### src/rtl/trace_seq_pkg.sv
// rtl/trace_seq_pkg.sv - shared encodings for the trace trigger sequencer
package trace_seq_pkg;

    localparam int STATE_W     = 2;
    localparam int pTRIG_LEN_W = 8;

    typedef enum logic [STATE_W-1:0] {
        IDLE  = 2'd0,
        ARMED = 2'd1,
        FIRE  = 2'd2,
        DONE  = 2'd3
    } seq_state_t;

endpackage

### src/rtl/trace_hit_counter.sv
// rtl/trace_hit_counter.sv - 8-bit saturating per-rule hit counter
module trace_hit_counter (
    input  logic       trace_clk,
    input  logic       reset_i,
    input  logic       clr,
    input  logic       inc,
    output logic [7:0] count
);

    always_ff @(posedge trace_clk or posedge reset_i) begin
        if (reset_i) begin
            count <= 8'd0;
        end else if (clr) begin
            count <= 8'd0;
        end else if (inc && count != 8'hFF) begin
            count <= count + 8'd1;
        end
    end

endmodule

### src/rtl/trace_trig_sequencer.sv
// rtl/trace_trig_sequencer.sv - ordered multi-stage trigger sequencer with hit counters
module trace_trig_sequencer
    import trace_seq_pkg::*;
#(
    parameter int pMATCH_RULES  = 8,
    parameter int pSTAGES       = 4,
    parameter int pWINDOW_WIDTH = 16,
    parameter int pRULE_IDX_W   = 3
) (
    input  logic                              trace_clk,
    input  logic                              reset_i,
    input  logic [pMATCH_RULES-1:0]           I_matching_pattern,
    input  logic                              I_synchronized,
    input  logic                              I_arm,
    input  logic [2:0]                        I_num_stages,
    input  logic [pSTAGES*pRULE_IDX_W-1:0]    I_stage_rule,
    input  logic [pSTAGES*pWINDOW_WIDTH-1:0]  I_stage_window,
    input  logic [7:0]                        I_trig_length,
    output logic                              O_trigger,
    output logic [1:0]                        O_state,
    output logic [$clog2(pSTAGES)-1:0]        O_stage,
    output logic [pMATCH_RULES*8-1:0]         O_trace_count
);

    localparam int STAGE_W = $clog2(pSTAGES);
    localparam logic [STAGE_W-1:0]       STAGE_ONE = 1;
    localparam logic [pWINDOW_WIDTH-1:0] WIN_ONE   = 1;
    localparam logic [pTRIG_LEN_W-1:0]   LEN_ONE   = 1;

    logic                                    arm_q;
    logic                                    arm_prev;
    logic                                    arm_rise;
    seq_state_t                              state;
    logic [STAGE_W-1:0]                      stage;
    logic [STAGE_W-1:0]                      last_stage;
    logic [pSTAGES-1:0][pRULE_IDX_W-1:0]     rule_q;
    logic [pSTAGES-1:0][pWINDOW_WIDTH-1:0]   window_q;
    logic [pTRIG_LEN_W-1:0]                  len_q;
    logic [pTRIG_LEN_W-1:0]                  pulse_cnt;
    logic [pWINDOW_WIDTH-1:0]                win_cnt;
    logic                                    trigger;

    logic [2:0]                              nstg_c;
    logic [STAGE_W-1:0]                      last_c;
    logic [pWINDOW_WIDTH-1:0]                win_cur;
    logic                                    match_cur;
    logic                                    match_first;
    logic                                    win_active;
    logic                                    timeout;

    assign arm_rise = arm_q & ~arm_prev;

    always_comb begin
        nstg_c = I_num_stages;
        if (I_num_stages == 3'd0) begin
            nstg_c = 3'd1;
        end else if (int'(I_num_stages) > pSTAGES) begin
            nstg_c = 3'(pSTAGES);
        end
        last_c = STAGE_W'(nstg_c - 3'd1);
    end

    // A match at the current stage always beats a window expiry in the same cycle.
    always_comb begin
        win_cur     = window_q[stage];
        match_cur   = I_matching_pattern[rule_q[stage]];
        match_first = I_matching_pattern[rule_q[0]];
        win_active  = (stage != '0) && (win_cur != '0);
        timeout     = win_active && !match_cur && (win_cnt == win_cur - WIN_ONE);
    end

    always_ff @(posedge trace_clk or posedge reset_i) begin
        if (reset_i) begin
            arm_q      <= 1'b0;
            arm_prev   <= 1'b0;
            state      <= IDLE;
            stage      <= '0;
            last_stage <= '0;
            rule_q     <= '0;
            window_q   <= '0;
            len_q      <= '0;
            pulse_cnt  <= '0;
            win_cnt    <= '0;
            trigger    <= 1'b0;
        end else begin
            arm_q    <= I_arm;
            arm_prev <= arm_q;
            if (!arm_q) begin
                state   <= IDLE;
                stage   <= '0;
                win_cnt <= '0;
                trigger <= 1'b0;
            end else if (arm_rise) begin
                // Config is only sampled here, so the usb_clk-side registers may be quasi-static.
                last_stage <= last_c;
                rule_q     <= I_stage_rule;
                window_q   <= I_stage_window;
                len_q      <= (I_trig_length == 8'd0) ? LEN_ONE : I_trig_length;
                state      <= ARMED;
                stage      <= '0;
                win_cnt    <= '0;
                trigger    <= 1'b0;
            end else begin
                case (state)
                    ARMED: begin
                        if (!I_synchronized) begin
                            stage   <= '0;
                            win_cnt <= '0;
                        end else if (match_cur) begin
                            if (stage == last_stage) begin
                                state     <= FIRE;
                                trigger   <= 1'b1;
                                pulse_cnt <= len_q;
                            end else begin
                                stage   <= stage + STAGE_ONE;
                                win_cnt <= '0;
                            end
                        end else if (timeout) begin
                            win_cnt <= '0;
                            stage   <= match_first ? STAGE_ONE : '0;
                        end else if (win_active) begin
                            win_cnt <= win_cnt + WIN_ONE;
                        end
                    end
                    FIRE: begin
                        pulse_cnt <= pulse_cnt - LEN_ONE;
                        if (pulse_cnt == LEN_ONE) begin
                            state   <= DONE;
                            trigger <= 1'b0;
                        end
                    end
                    default: begin
                    end
                endcase
            end
        end
    end

    assign O_trigger = trigger;
    assign O_state   = state;
    assign O_stage   = stage;

    for (genvar r = 0; r < pMATCH_RULES; r++) begin : g_hit
        trace_hit_counter u_hit (
            .trace_clk (trace_clk),
            .reset_i   (reset_i),
            .clr       (arm_rise),
            .inc       ((state != IDLE) && I_synchronized && I_matching_pattern[r]),
            .count     (O_trace_count[r*8 +: 8])
        );
    end

endmodule

### config.mk
export PLATFORM = ihp-sg13g2
export DESIGN_NAME = trace_trig_sequencer
export DESIGN_NICKNAME = d
export VERILOG_FILES = /design/src/rtl/trace_seq_pkg.sv /design/src/rtl/trace_hit_counter.sv /design/src/rtl/trace_trig_sequencer.sv
export SDC_FILE = /design/constraint.sdc
export NUM_CORES = 1
export LEC_CHECK = 0
export ABC_AREA = 1
export BUFFER_PORTS_ARGS = -buffer_cell sg13g2_buf_2
export CELL_PAD_IN_SITES_DETAIL_PLACEMENT = 0
export CELL_PAD_IN_SITES_GLOBAL_PLACEMENT = 2
export CORE_MARGIN = 18
export CORE_UTILIZATION = 40
export DETAILED_ROUTE_END_ITERATION = 7
export GPL_ROUTABILITY_DRIVEN = 0
export PLACE_DENSITY = 0.95
export SLEW_MARGIN = 20
export SYNTH_ARGS = -nofsm -noshare
export SYNTH_HDL_FRONTEND = slang
export SYNTH_SLANG_ARGS = --single-unit
export TNS_END_PERCENT = 1
### constraint.sdc
create_clock -name trace_clk -period 8.5 [get_ports trace_clk]
set_clock_uncertainty 0.2 [all_clocks]
set_input_delay 0.85 -clock trace_clk [delete_from_list [all_inputs] [get_ports trace_clk]]
set_output_delay 0.85 -clock trace_clk [all_outputs]
set_load 0.005 [all_outputs]
==> results.cfg, run 1 <==
[detailed_routing]
drcViolationCount = 0
drt_iter0_drc = 358
wl_per_cell_um = 26.4
firstDrtPassIters = 4
avgViaCountPerCell = 5.84
routed_wl_mm = 34.0
antenna_left = 0
vias = 7520

[pwr]
swShare_pct = 18.4
pwr-share-clk_pct = 36.2
intPower_w = 0.00189
combPwrFrac_pct = 9.4
ir_drop_v = 0.00200
p_sw_w = 0.000425
power_density_nw_per_um2 = 117
leakagePower_nw = 1400
seqPwrFrac_pct = 54.4

[worst_setup_path]
path_cells = buf_1 > nor2_2 > buf_1 > nand2_2 > nand2_2 > nor2_2 > nand2_2 > nor3_2 > nand4_1 > nor2_2 > nand3_1 > nor3_2 > nand4_1 > nand3_1 > nand2_2 > nor2_2 > nand2_2 > nand2_2 > nand2_2 > inv_8 > buf_1 > buf_1 > nor2_2
cpPeakStageDelay_ns = 0.26
critPathSlowestCell = nand4_1
crit_family = simple AND/OR/NAND/NOR gates
r2r_slack_ns = 5.17
worst_r2r_endpoint = win_cnt[2]
worstPathRequired_ns = 8.55
rr_worst_depth = 23
cp_num_buf_inv = 5
critical_path_class = register to register
r2r_start = O_stage[0]
crit_top_cell = nand2_2
critPathMaxFanout = 8
worstPathArrival_ns = 3.38
crit_path_start_kind = register
cp-end-kind = register

[sta]
worst_slack_ns = 5.17
slew_headroom_pct = 83.0
period_minus_slack_ns = 3.33
rsz0062_at_grt = false
drv_fanout = 1
worst_slew_pin_slew_ns = 0.426
hold_viol_final = 0
setup_viol_count_final = 0
period_share_pct = 39.2
fmax_ghz = 0.300
slew_viol_final = 0
tns_ns = 0

[floorplan]
taps = 0
fp.dieW_um = 239
dieHeight_um = 239
rows = 53
ios = 168
die_area_um2 = 57200
start_util_pct = 40.7
core_area_um2 = 40600

[synthesis]
yosysSeqAreaShare_pct = 53.7
synthTopCellsByArea = dfrbpq_1 (54%), nand2_1 (7.1%), mux2_1 (6.6%), nor2_1 (4.3%), o21ai_1 (4.1%)
yosys_register_bits = 181
synth_ff_type = dfrbpq_1
synth_commonest_cells = dfrbpq_1 (181), nand2_1 (161), inv_1 (113)
synth_most_common_cell = dfrbpq_1
synth_top_area_share_pct = 53.7
avgSynthCellArea_um2 = 16.2
ys_warn_count = 1
yosysTopAreaCell = dfrbpq_1
syn_inst = 1022
synth.distinct_cells = 33
synth_area_um2 = 16500
syn-num-nets = 1121

[grt]
grt_pass1_vias = 7913
overflow = 0
track_usage_pct = 7.84
grt_max_degree = 17
grt_pass1_wl_mm = 52.7
antenna_found_initial = 0

[min_path]
worstHoldPathCells = 0
holdPathEnd = arm_prev
min_from = arm_q
hp-class = register to register

[job]
cap_violations = 0

[clock_tree]
worstSkewPairLatency_ns = 0.37
clk_pin_slew_ns = 0.03
cts_resized = 0
htree_levels = 5
cts_max_path_buffers = 3
cts_buffers = 49
cts_sinks = 181
cts_tree = done
cts_hold_buffers = 0
cts_root_buf = buf_8
post-cts-setup-buffer-count = 0

[placed_design]
dp_hpwl_mm = 27.0
io_buffers = 167
pre_cts_slack_ns = 5.16
place_area_um2 = 18200

[status]
status = complete, but fails checks
violations = max-fanout violations

[finish]
n_antenna_cell = 0
layout.nets = 1378
layout-drive-gt1-share_pct = 19.5
areaGrowthSynthToFinish_pct = 19.5
final_area_um2 = 19700
[power groups by stage]
stage	Sequential, W	Clock, W	Combinational, W
global route	0.00127	0.000883	0.000243
global placement	0.00127	0	0.000214
finish	0.00126	0.000839	0.000217
CTS	0.00126	0.000848	0.000219
detailed placement	0.00127	0	0.000217
floorplan	0.00127	0	0.000159
[how the worst max path moves through the flow]
| stage | start | end | slack [ns] | cells after the start |
|---|---|---|---|---|
| detailed placement | O_stage[0] | win_cnt[4] | 5.16 | 21 |
| global route | O_stage[0] | win_cnt[4] | 4.72 | 23 |
| floorplan | reset_i | O_stage[0] | 4.17 | 1 |
| global placement | O_stage[0] | win_cnt[3] | 5.29 | 21 |
| finish | O_stage[0] | win_cnt[2] | 5.17 | 23 |
| CTS | O_stage[0] | win_cnt[4] | 5.14 | 21 |
[area by class of cell]
type | instances | area [um2]
timing repair buffer | 242 | 2060
clock buffer | 49 | 1500
multi-input combinational | 688 | 6590
sequential | 181 | 8870
fill | 2436 | 20800
inverter | 117 | 659
clock inverter | 11 | 59.9
[metal layers]
layer | global-route usage, % | vias up | wire length (um)
Metal3 | 12.9 | 67 | 15600
Metal4 | 0 | 0 | 413
Metal1 | - | 4043 | -
Metal2 | 19.1 | 3410 | 18000
Metal5 | 0 | - | 0
[cell usage in the layout (no fill, tap or decap), types with 16 or more instances in the layout]
cell        n
dfrbpq_1  181
buf_2     167
nand2_1   161
inv_1     124
nor2_1     97
buf_1      75
o21ai_1    74
nor3_1     61
mux2_1     60
a21oi_1    53
nand3_1    52
buf_8      33
nor2b_1    22
nor2_2     17
buf_16     16
[metrics by stage]
step	util [%]	power [W]	hold slack (ns)	std cells
floorplan	-	0.00143	0.0104	1022
global placement	44.8	0.00148	0.0319	1228
detailed placement	44.8	0.00149	0.0212	1228
CTS	48.6	0.00233	0.0372	1288
global route	48.6	0.00239	0.0460	1288
finish	48.6	0.00232	0.0373	1288
[sequential cells by signal, indices dropped and copies added (netlist names)]
| name | cells |
|---|---|
| win_cnt | 16 |
| O_stage | 2 |
| O_trigger | 1 |
| rule_q | 12 |
| g_hit.u_hit.count | 64 |
| last_stage | 2 |
| arm_q | 1 |
| len_q | 8 |
| arm_prev | 1 |
| window_q | 64 |
| pulse_cnt | 8 |
| O_state | 2 |
[cell families after synthesis]
group                  after synthesis  share of synthesized area (%)
AO/OA/AOI/OAI                      145                           8.22
XOR/XNOR                            17                           1.49
buffers and inverters              153                           6.42
flip-flops                         181                           53.7
multiplexers                        60                           6.59
AND/OR/NAND/NOR                    466                           23.6
Note: power is estimated with default switching activity, not from simulation.
==> run 2: changes to the inputs <==
--- a/config.mk
+++ b/config.mk
@@ -10,10 +10,10 @@
 export CELL_PAD_IN_SITES_DETAIL_PLACEMENT = 0
 export CELL_PAD_IN_SITES_GLOBAL_PLACEMENT = 2
 export CORE_MARGIN = 18
-export CORE_UTILIZATION = 40
+export CORE_UTILIZATION = 34
 export DETAILED_ROUTE_END_ITERATION = 7
 export GPL_ROUTABILITY_DRIVEN = 0
-export PLACE_DENSITY = 0.95
+export PLACE_DENSITY = 0.87
 export SLEW_MARGIN = 20
 export SYNTH_ARGS = -nofsm -noshare
 export SYNTH_HDL_FRONTEND = slang
==> constraint.sdc (replaced) <==
create_clock -name trace_clk -period 2.71 [get_ports trace_clk]
set_clock_uncertainty 0.2 [all_clocks]
set_input_delay 0.271 -clock trace_clk [delete_from_list [all_inputs] [get_ports trace_clk]]
set_output_delay 0.271 -clock trace_clk [all_outputs]
set_load 0.005 [all_outputs]
==> run 2 against run 1 <==
Compared with the run above: the run still ends with max-fanout violations unresolved; final area increased by 9.0%; clock-buffer cell count unchanged; total power rose to 3.2 times the previous value; final cell count is 8.8% higher; sequential power rose to 3.1 times the previous value; first-iteration DRC count decreased by 16%; critical path depth down 2; combinational power rose to 3.7 times the previous value; register-to-register slack got worse by 4.9 ns; clock power rose to 3.1 times the previous value; critical path type unchanged.
==> results.cfg, run 2 (same netlist as run 1, synthesis figures left out) <==
[status]
status = complete, but fails checks
violations = max-fanout violations

[clock_tree]
cts_root_buf = buf_8
worstSkewPairLatency_ns = 0.37
clk_pin_slew_ns = 0.03
cts_sinks = 181
cts_tree = done
cts_max_path_buffers = 3
cts_buffers = 49
htree_levels = 5

[placed_design]
placedCellCount = 1241
dp_hpwl_mm = 28.6
pre_cts_slack_ns = 0.0279
io_buffers = 167

[floorplan]
taps = 0
fp.dieW_um = 256
dieHeight_um = 256
ios = 168
start_util_pct = 34.3
core_area_um2 = 48200
rows = 58
die_area_um2 = 65800

[worst_setup_path]
critPathSlowestCell = dfrbpq_2
critPathMaxFanout = 8
cpPeakStageDelay_ns = 0.21
crit_top_cell = nand2_2
cp-end-kind = register
crit_path_start_kind = register
path_cells = inv_4 > buf_1 > nor3_1 > nor2_2 > nand2_2 > nor3_2 > nand4_1 > nor2_2 > nand3_1 > buf_4 > nor3_2 > nand4_1 > nand3_1 > nand2_2 > nor2_2 > nand2_2 > nand2_2 > nand2_2 > inv_8 > buf_2 > nor2_1
critical_path_class = register to register
worstPathRequired_ns = 2.76
worstPathArrival_ns = 2.53

[sta]
period_minus_slack_ns = 2.48
hold_viol_final = 0
period_share_pct = 91.6
drv_fanout = 1
worst_slack_ns = 0.228
slew_headroom_pct = 84.3
worst_slew_pin_slew_ns = 0.392
setup_viol_count_final = 0
slew_viol_final = 0
fmax_ghz = 0.403

[detailed_routing]
avgViaCountPerCell = 5.68
drt_iter0_drc = 299
antenna_left = 0
firstDrtPassIters = 4
vias = 7952
drcViolationCount = 0
wl_per_cell_um = 26.6
routed_wl_mm = 37.3

[pwr]
ir_drop_v = 0.00462
leakagePower_nw = 1810
power_density_nw_per_um2 = 343

[grt]
antenna_found_initial = 0
overflow = 0
grt_max_degree = 17
track_usage_pct = 7.52
grt_pass1_wl_mm = 57.7
grt_pass1_vias = 8542

[finish]
top_regs = g_hit.u_hit.count (64), window_q (64), win_cnt (16)
areaGrowthSynthToFinish_pct = 30.2
layoutNonFillerInstCount = 1401
layout.nets = 1491
layout-drive-gt1-share_pct = 19.7
layout_common_cells = dfrbpq_1 (179), buf_2 (179), nand2_1 (158), inv_1 (123), nor2_1 (97)
n_antenna_cell = 0
final.fill_count = 2890

[job]
cap_violations = 0

[min_path]
hp-class = register to register
## run 2: report_power, final
| group | internal [W] | total, W | switching (W) |
|---|---|---|---|
| logic | 0.000391 | 0.000796 | 0.000405 |
| clock network | 0.00176 | 0.00263 | 0.000867 |
| registers | 0.00386 | 0.00395 | 0.0000882 |
## run 2: timing repair
item | in CTS | in global routing
endpoints found under the hold margin | 93 | 0
hold buffers | 93 | 0
gates resized for setup | 0 | 14
endpoints found under the setup margin | 0 | 22
setup buffers | 0 | 7
## run 2: final cells by class
cell class | instances | area, um2 | share of cell area, %
repair buffers | 355 | 3800 | 17.7
multi-input cells | 688 | 6620 | 30.8
flip-flops and latches | 181 | 8870 | 41.2
clock buffers | 49 | 1500 | 6.99
inverters | 117 | 660 | 3.07
clock inverters | 11 | 59.9 | 0.278
## run 2: metrics by stage
stage	total power, W	setup TNS [ns]	area, um2	hold slack [ns]	utilization [%]
6_report	0.00738	0	21500	0.0386	44.6
4_1_cts	0.00741	0	21400	0.0235	44.4
2_1_floorplan	0.00446	0	16500	0.0104	-
3_5_place_dp	0.00468	0	18300	0.0288	38.0
5_1_grt	0.00764	-0.0146	21500	0.0436	44.6
3_3_place_gp	0.00468	0	18300	0.0316	38.0
## run 2: critical path: cells and delay by family, from the launching register on
kind                   cells  cell delay (ns)
AND/OR/NAND/NOR           16             1.53
buffers and inverters      5             0.41
flip-flops                 1             0.21
## run 2: metal layers
metal,global-route usage [%],vias to the layer above,wire length [um]
Metal1,-,4266,-
Metal2,17.9,3629,20000
Metal3,12.6,55,17000
Metal4,0.112,2,333
Metal5,0,-,3
## run 2: path summary, 6_finish.rpt
check / start / endpoint / slack [ns] / depth (start not counted)
max in group asynchronous: reset_i / window_q[47] / 1.58 / 5
min: arm_q / arm_prev / 0.04 / 0
max reg2reg: O_stage[1] / win_cnt[15] / 0.23 / 21
max: O_stage[1] / win_cnt[15] / 0.23 / 21
min reg2reg: arm_q / arm_prev / 0.04 / 0
min in group asynchronous: reset_i / rule_q[3] / 0.14 / 3
==> run 3: changes to the inputs <==
--- a/config.mk
+++ b/config.mk
@@ -13,7 +13,9 @@
 export CORE_UTILIZATION = 34
 export DETAILED_ROUTE_END_ITERATION = 7
 export GPL_ROUTABILITY_DRIVEN = 0
+export GPL_TIMING_DRIVEN = 0
 export PLACE_DENSITY = 0.87
+export REMOVE_ABC_BUFFERS = 1
 export SLEW_MARGIN = 20
 export SYNTH_ARGS = -nofsm -noshare
 export SYNTH_HDL_FRONTEND = slang
==> run 3 against run 2 <==
Compared with the run above: core utilization rose by 1.2 points; sequential power barely moved; die area is the same; first-iteration DRC count is 12% lower; largest power group unchanged; largest cell class unchanged; total power is 1.9% higher; setup slack worse by 0.19 ns; critical path type unchanged; sequential share of layout area is 1.1 points lower; the flow still finishes with violations (max-fanout violations); global-route usage up 0.33 points; routed wire length grew 5.2%.
==> results.cfg, run 3 (same netlist as run 1, synthesis figures left out) <==
[sta]
fmax_ghz = 0.374
slew_headroom_pct = 86.4
worst_slew_pin_slew_ns = 0.341
drv_fanout = 1
period_minus_slack_ns = 2.67
period_share_pct = 98.6
setup_viol_count_final = 0
slew_viol_final = 0
whs_ns = 0.0400
worst_slack_ns = 0.0372
rsz0062_at_grt = true
hold_viol_final = 0

[finish]
final_area_um2 = 22100
n_antenna_cell = 0
post-route-util_pct = 45.8
top_regs = g_hit.u_hit.count (64), window_q (64), win_cnt (16)
layout-drive-gt1-share_pct = 20.8
areaGrowthSynthToFinish_pct = 33.7
layout_common_cells = buf_2 (183), dfrbpq_1 (179), nand2_1 (152), inv_1 (123), buf_1 (105)
layout.nets = 1530
layout_commonest_cell = buf_2

[worst_setup_path]
crit_path_start_kind = register
cpPeakStageDelay_ns = 0.20
r2r_slack_ns = 0.04
r2r_start = O_stage[1]
crit_family = simple AND/OR/NAND/NOR gates
endpoint = win_cnt[5]
rr_worst_depth = 25
worstPathRequired_ns = 2.77
critical_path_class = register to register
cp-end-kind = register
worst_r2r_endpoint = win_cnt[5]
cp_num_buf_inv = 6
worstPathArrival_ns = 2.73
crit_cells = 25
crit_path_start = O_stage[1]
critPathMaxFanout = 8
critPathSlowestCell = dfrbpq_2

[detailed_routing]
metal4_length_um = 404
firstDrtPassIters = 4
metal2Wirelength_mm = 21.5
avgViaCountPerCell = 5.58
wl_metal3_mm = 17.3
wl_per_cell_um = 27.2
vias = 8034
dr.max_layer_used = Metal5
routed_wl_mm = 39.2
antenna_left = 0
drcViolationCount = 0
drt_iter0_drc = 264

[floorplan]
rows = 58
taps = 0
dieHeight_um = 256
ios = 168
core_area_um2 = 48200
die_area_um2 = 65800
fp.dieW_um = 256
start_util_pct = 34.3

[pwr]
power_w = 0.00752
leakagePower_nw = 1780
ir_drop_v = 0.00910
power_density_nw_per_um2 = 341

[clock_tree]
cts_root_buf = buf_8
cts_tree = done
clk_pin_slew_ns = 0.03
htree_levels = 5
worstSkewPairLatency_ns = 0.38
cts_buffers = 49
cts_max_path_buffers = 3
cts_sinks = 181

[job]
cap_violations = 0

[grt]
overflow = 0
antenna_found_initial = 0
grt_pass1_vias = 8613
grt_pass1_wl_mm = 59.6
grt_max_degree = 17
track_usage_pct = 7.85

[min_path]
hp-class = register to register

[placed_design]
io_buffers = 167
place_area_um2 = 18300
pre_cts_slack_ns = -1.59
dp_hpwl_mm = 29.5

[status]
status = complete, but fails checks
violations = max-fanout violations
-- run 3: cell types whose count changed in the layout (fill, tap and decap cells not counted), moves of 4 or more --
cell,previous run,this run
buf_1,78,105
buf_16,16,20
nor2_1,97,93
nand2_1,158,152
nand2_2,13,19
nor2_2,17,21
buf_2,179,183
buf_8,35,39
-- run 3: how the worst min path moves through the flow --
stage	startpoint	endpoint	slack, ns	cells past startpoint
final	arm_q	arm_prev	0.04	0
after global routing	arm_q	arm_prev	0.04	0
after CTS	I_matching_pattern[2]	g_hit[2].u_hit.count[0]	0.006	5
after detailed placement	arm_q	arm_prev	0.03	0
after global placement	arm_q	arm_prev	0.02	0
after floorplan	arm_q	arm_prev	0.01	0
-- run 3: metrics by stage --
stage | TNS, ns | instances
global route | -3.09 | 1440
detailed placement | -30.09 | 1245
finish | 0 | 1440
CTS | 0 | 1433
floorplan | -501.92 | 986
global placement | -1126.02 | 1153
-- run 3: what timing repair did --
action | 4_1_cts | 5_1_grt
hold buffers | 94 | 0
hold endpoints to repair | 91 | 0
setup buffers | 37 | 7
endpoints found under the setup margin | 29 | 20
gates resized for setup | 58 | 10
pin swaps | 17 | 17
-- run 3: where the power goes --
part	total [W]	switching, W	internal (W)
clock network	0.00266	0.000895	0.00177
registers	0.00394	0.0000764	0.00386
logic	0.000920	0.000454	0.000465
total	0.00752	0.00143	0.00609
-- run 3: area by class of cell --
type,count,area [um2]
repair buffers,394,4310
clock inverters,11,59.9
flip-flops and latches,181,8870
inverters,117,671
clock buffers,49,1500
fillers,2859,26100
multi-input cells,688,6670
-- run 3: layer usage --
metal | vias up | GRT usage, %
Metal5 | - | 0
Metal4 | 2 | 0
Metal3 | 65 | 12.9
Metal2 | 3630 | 19.1
Metal1 | 4337 | -
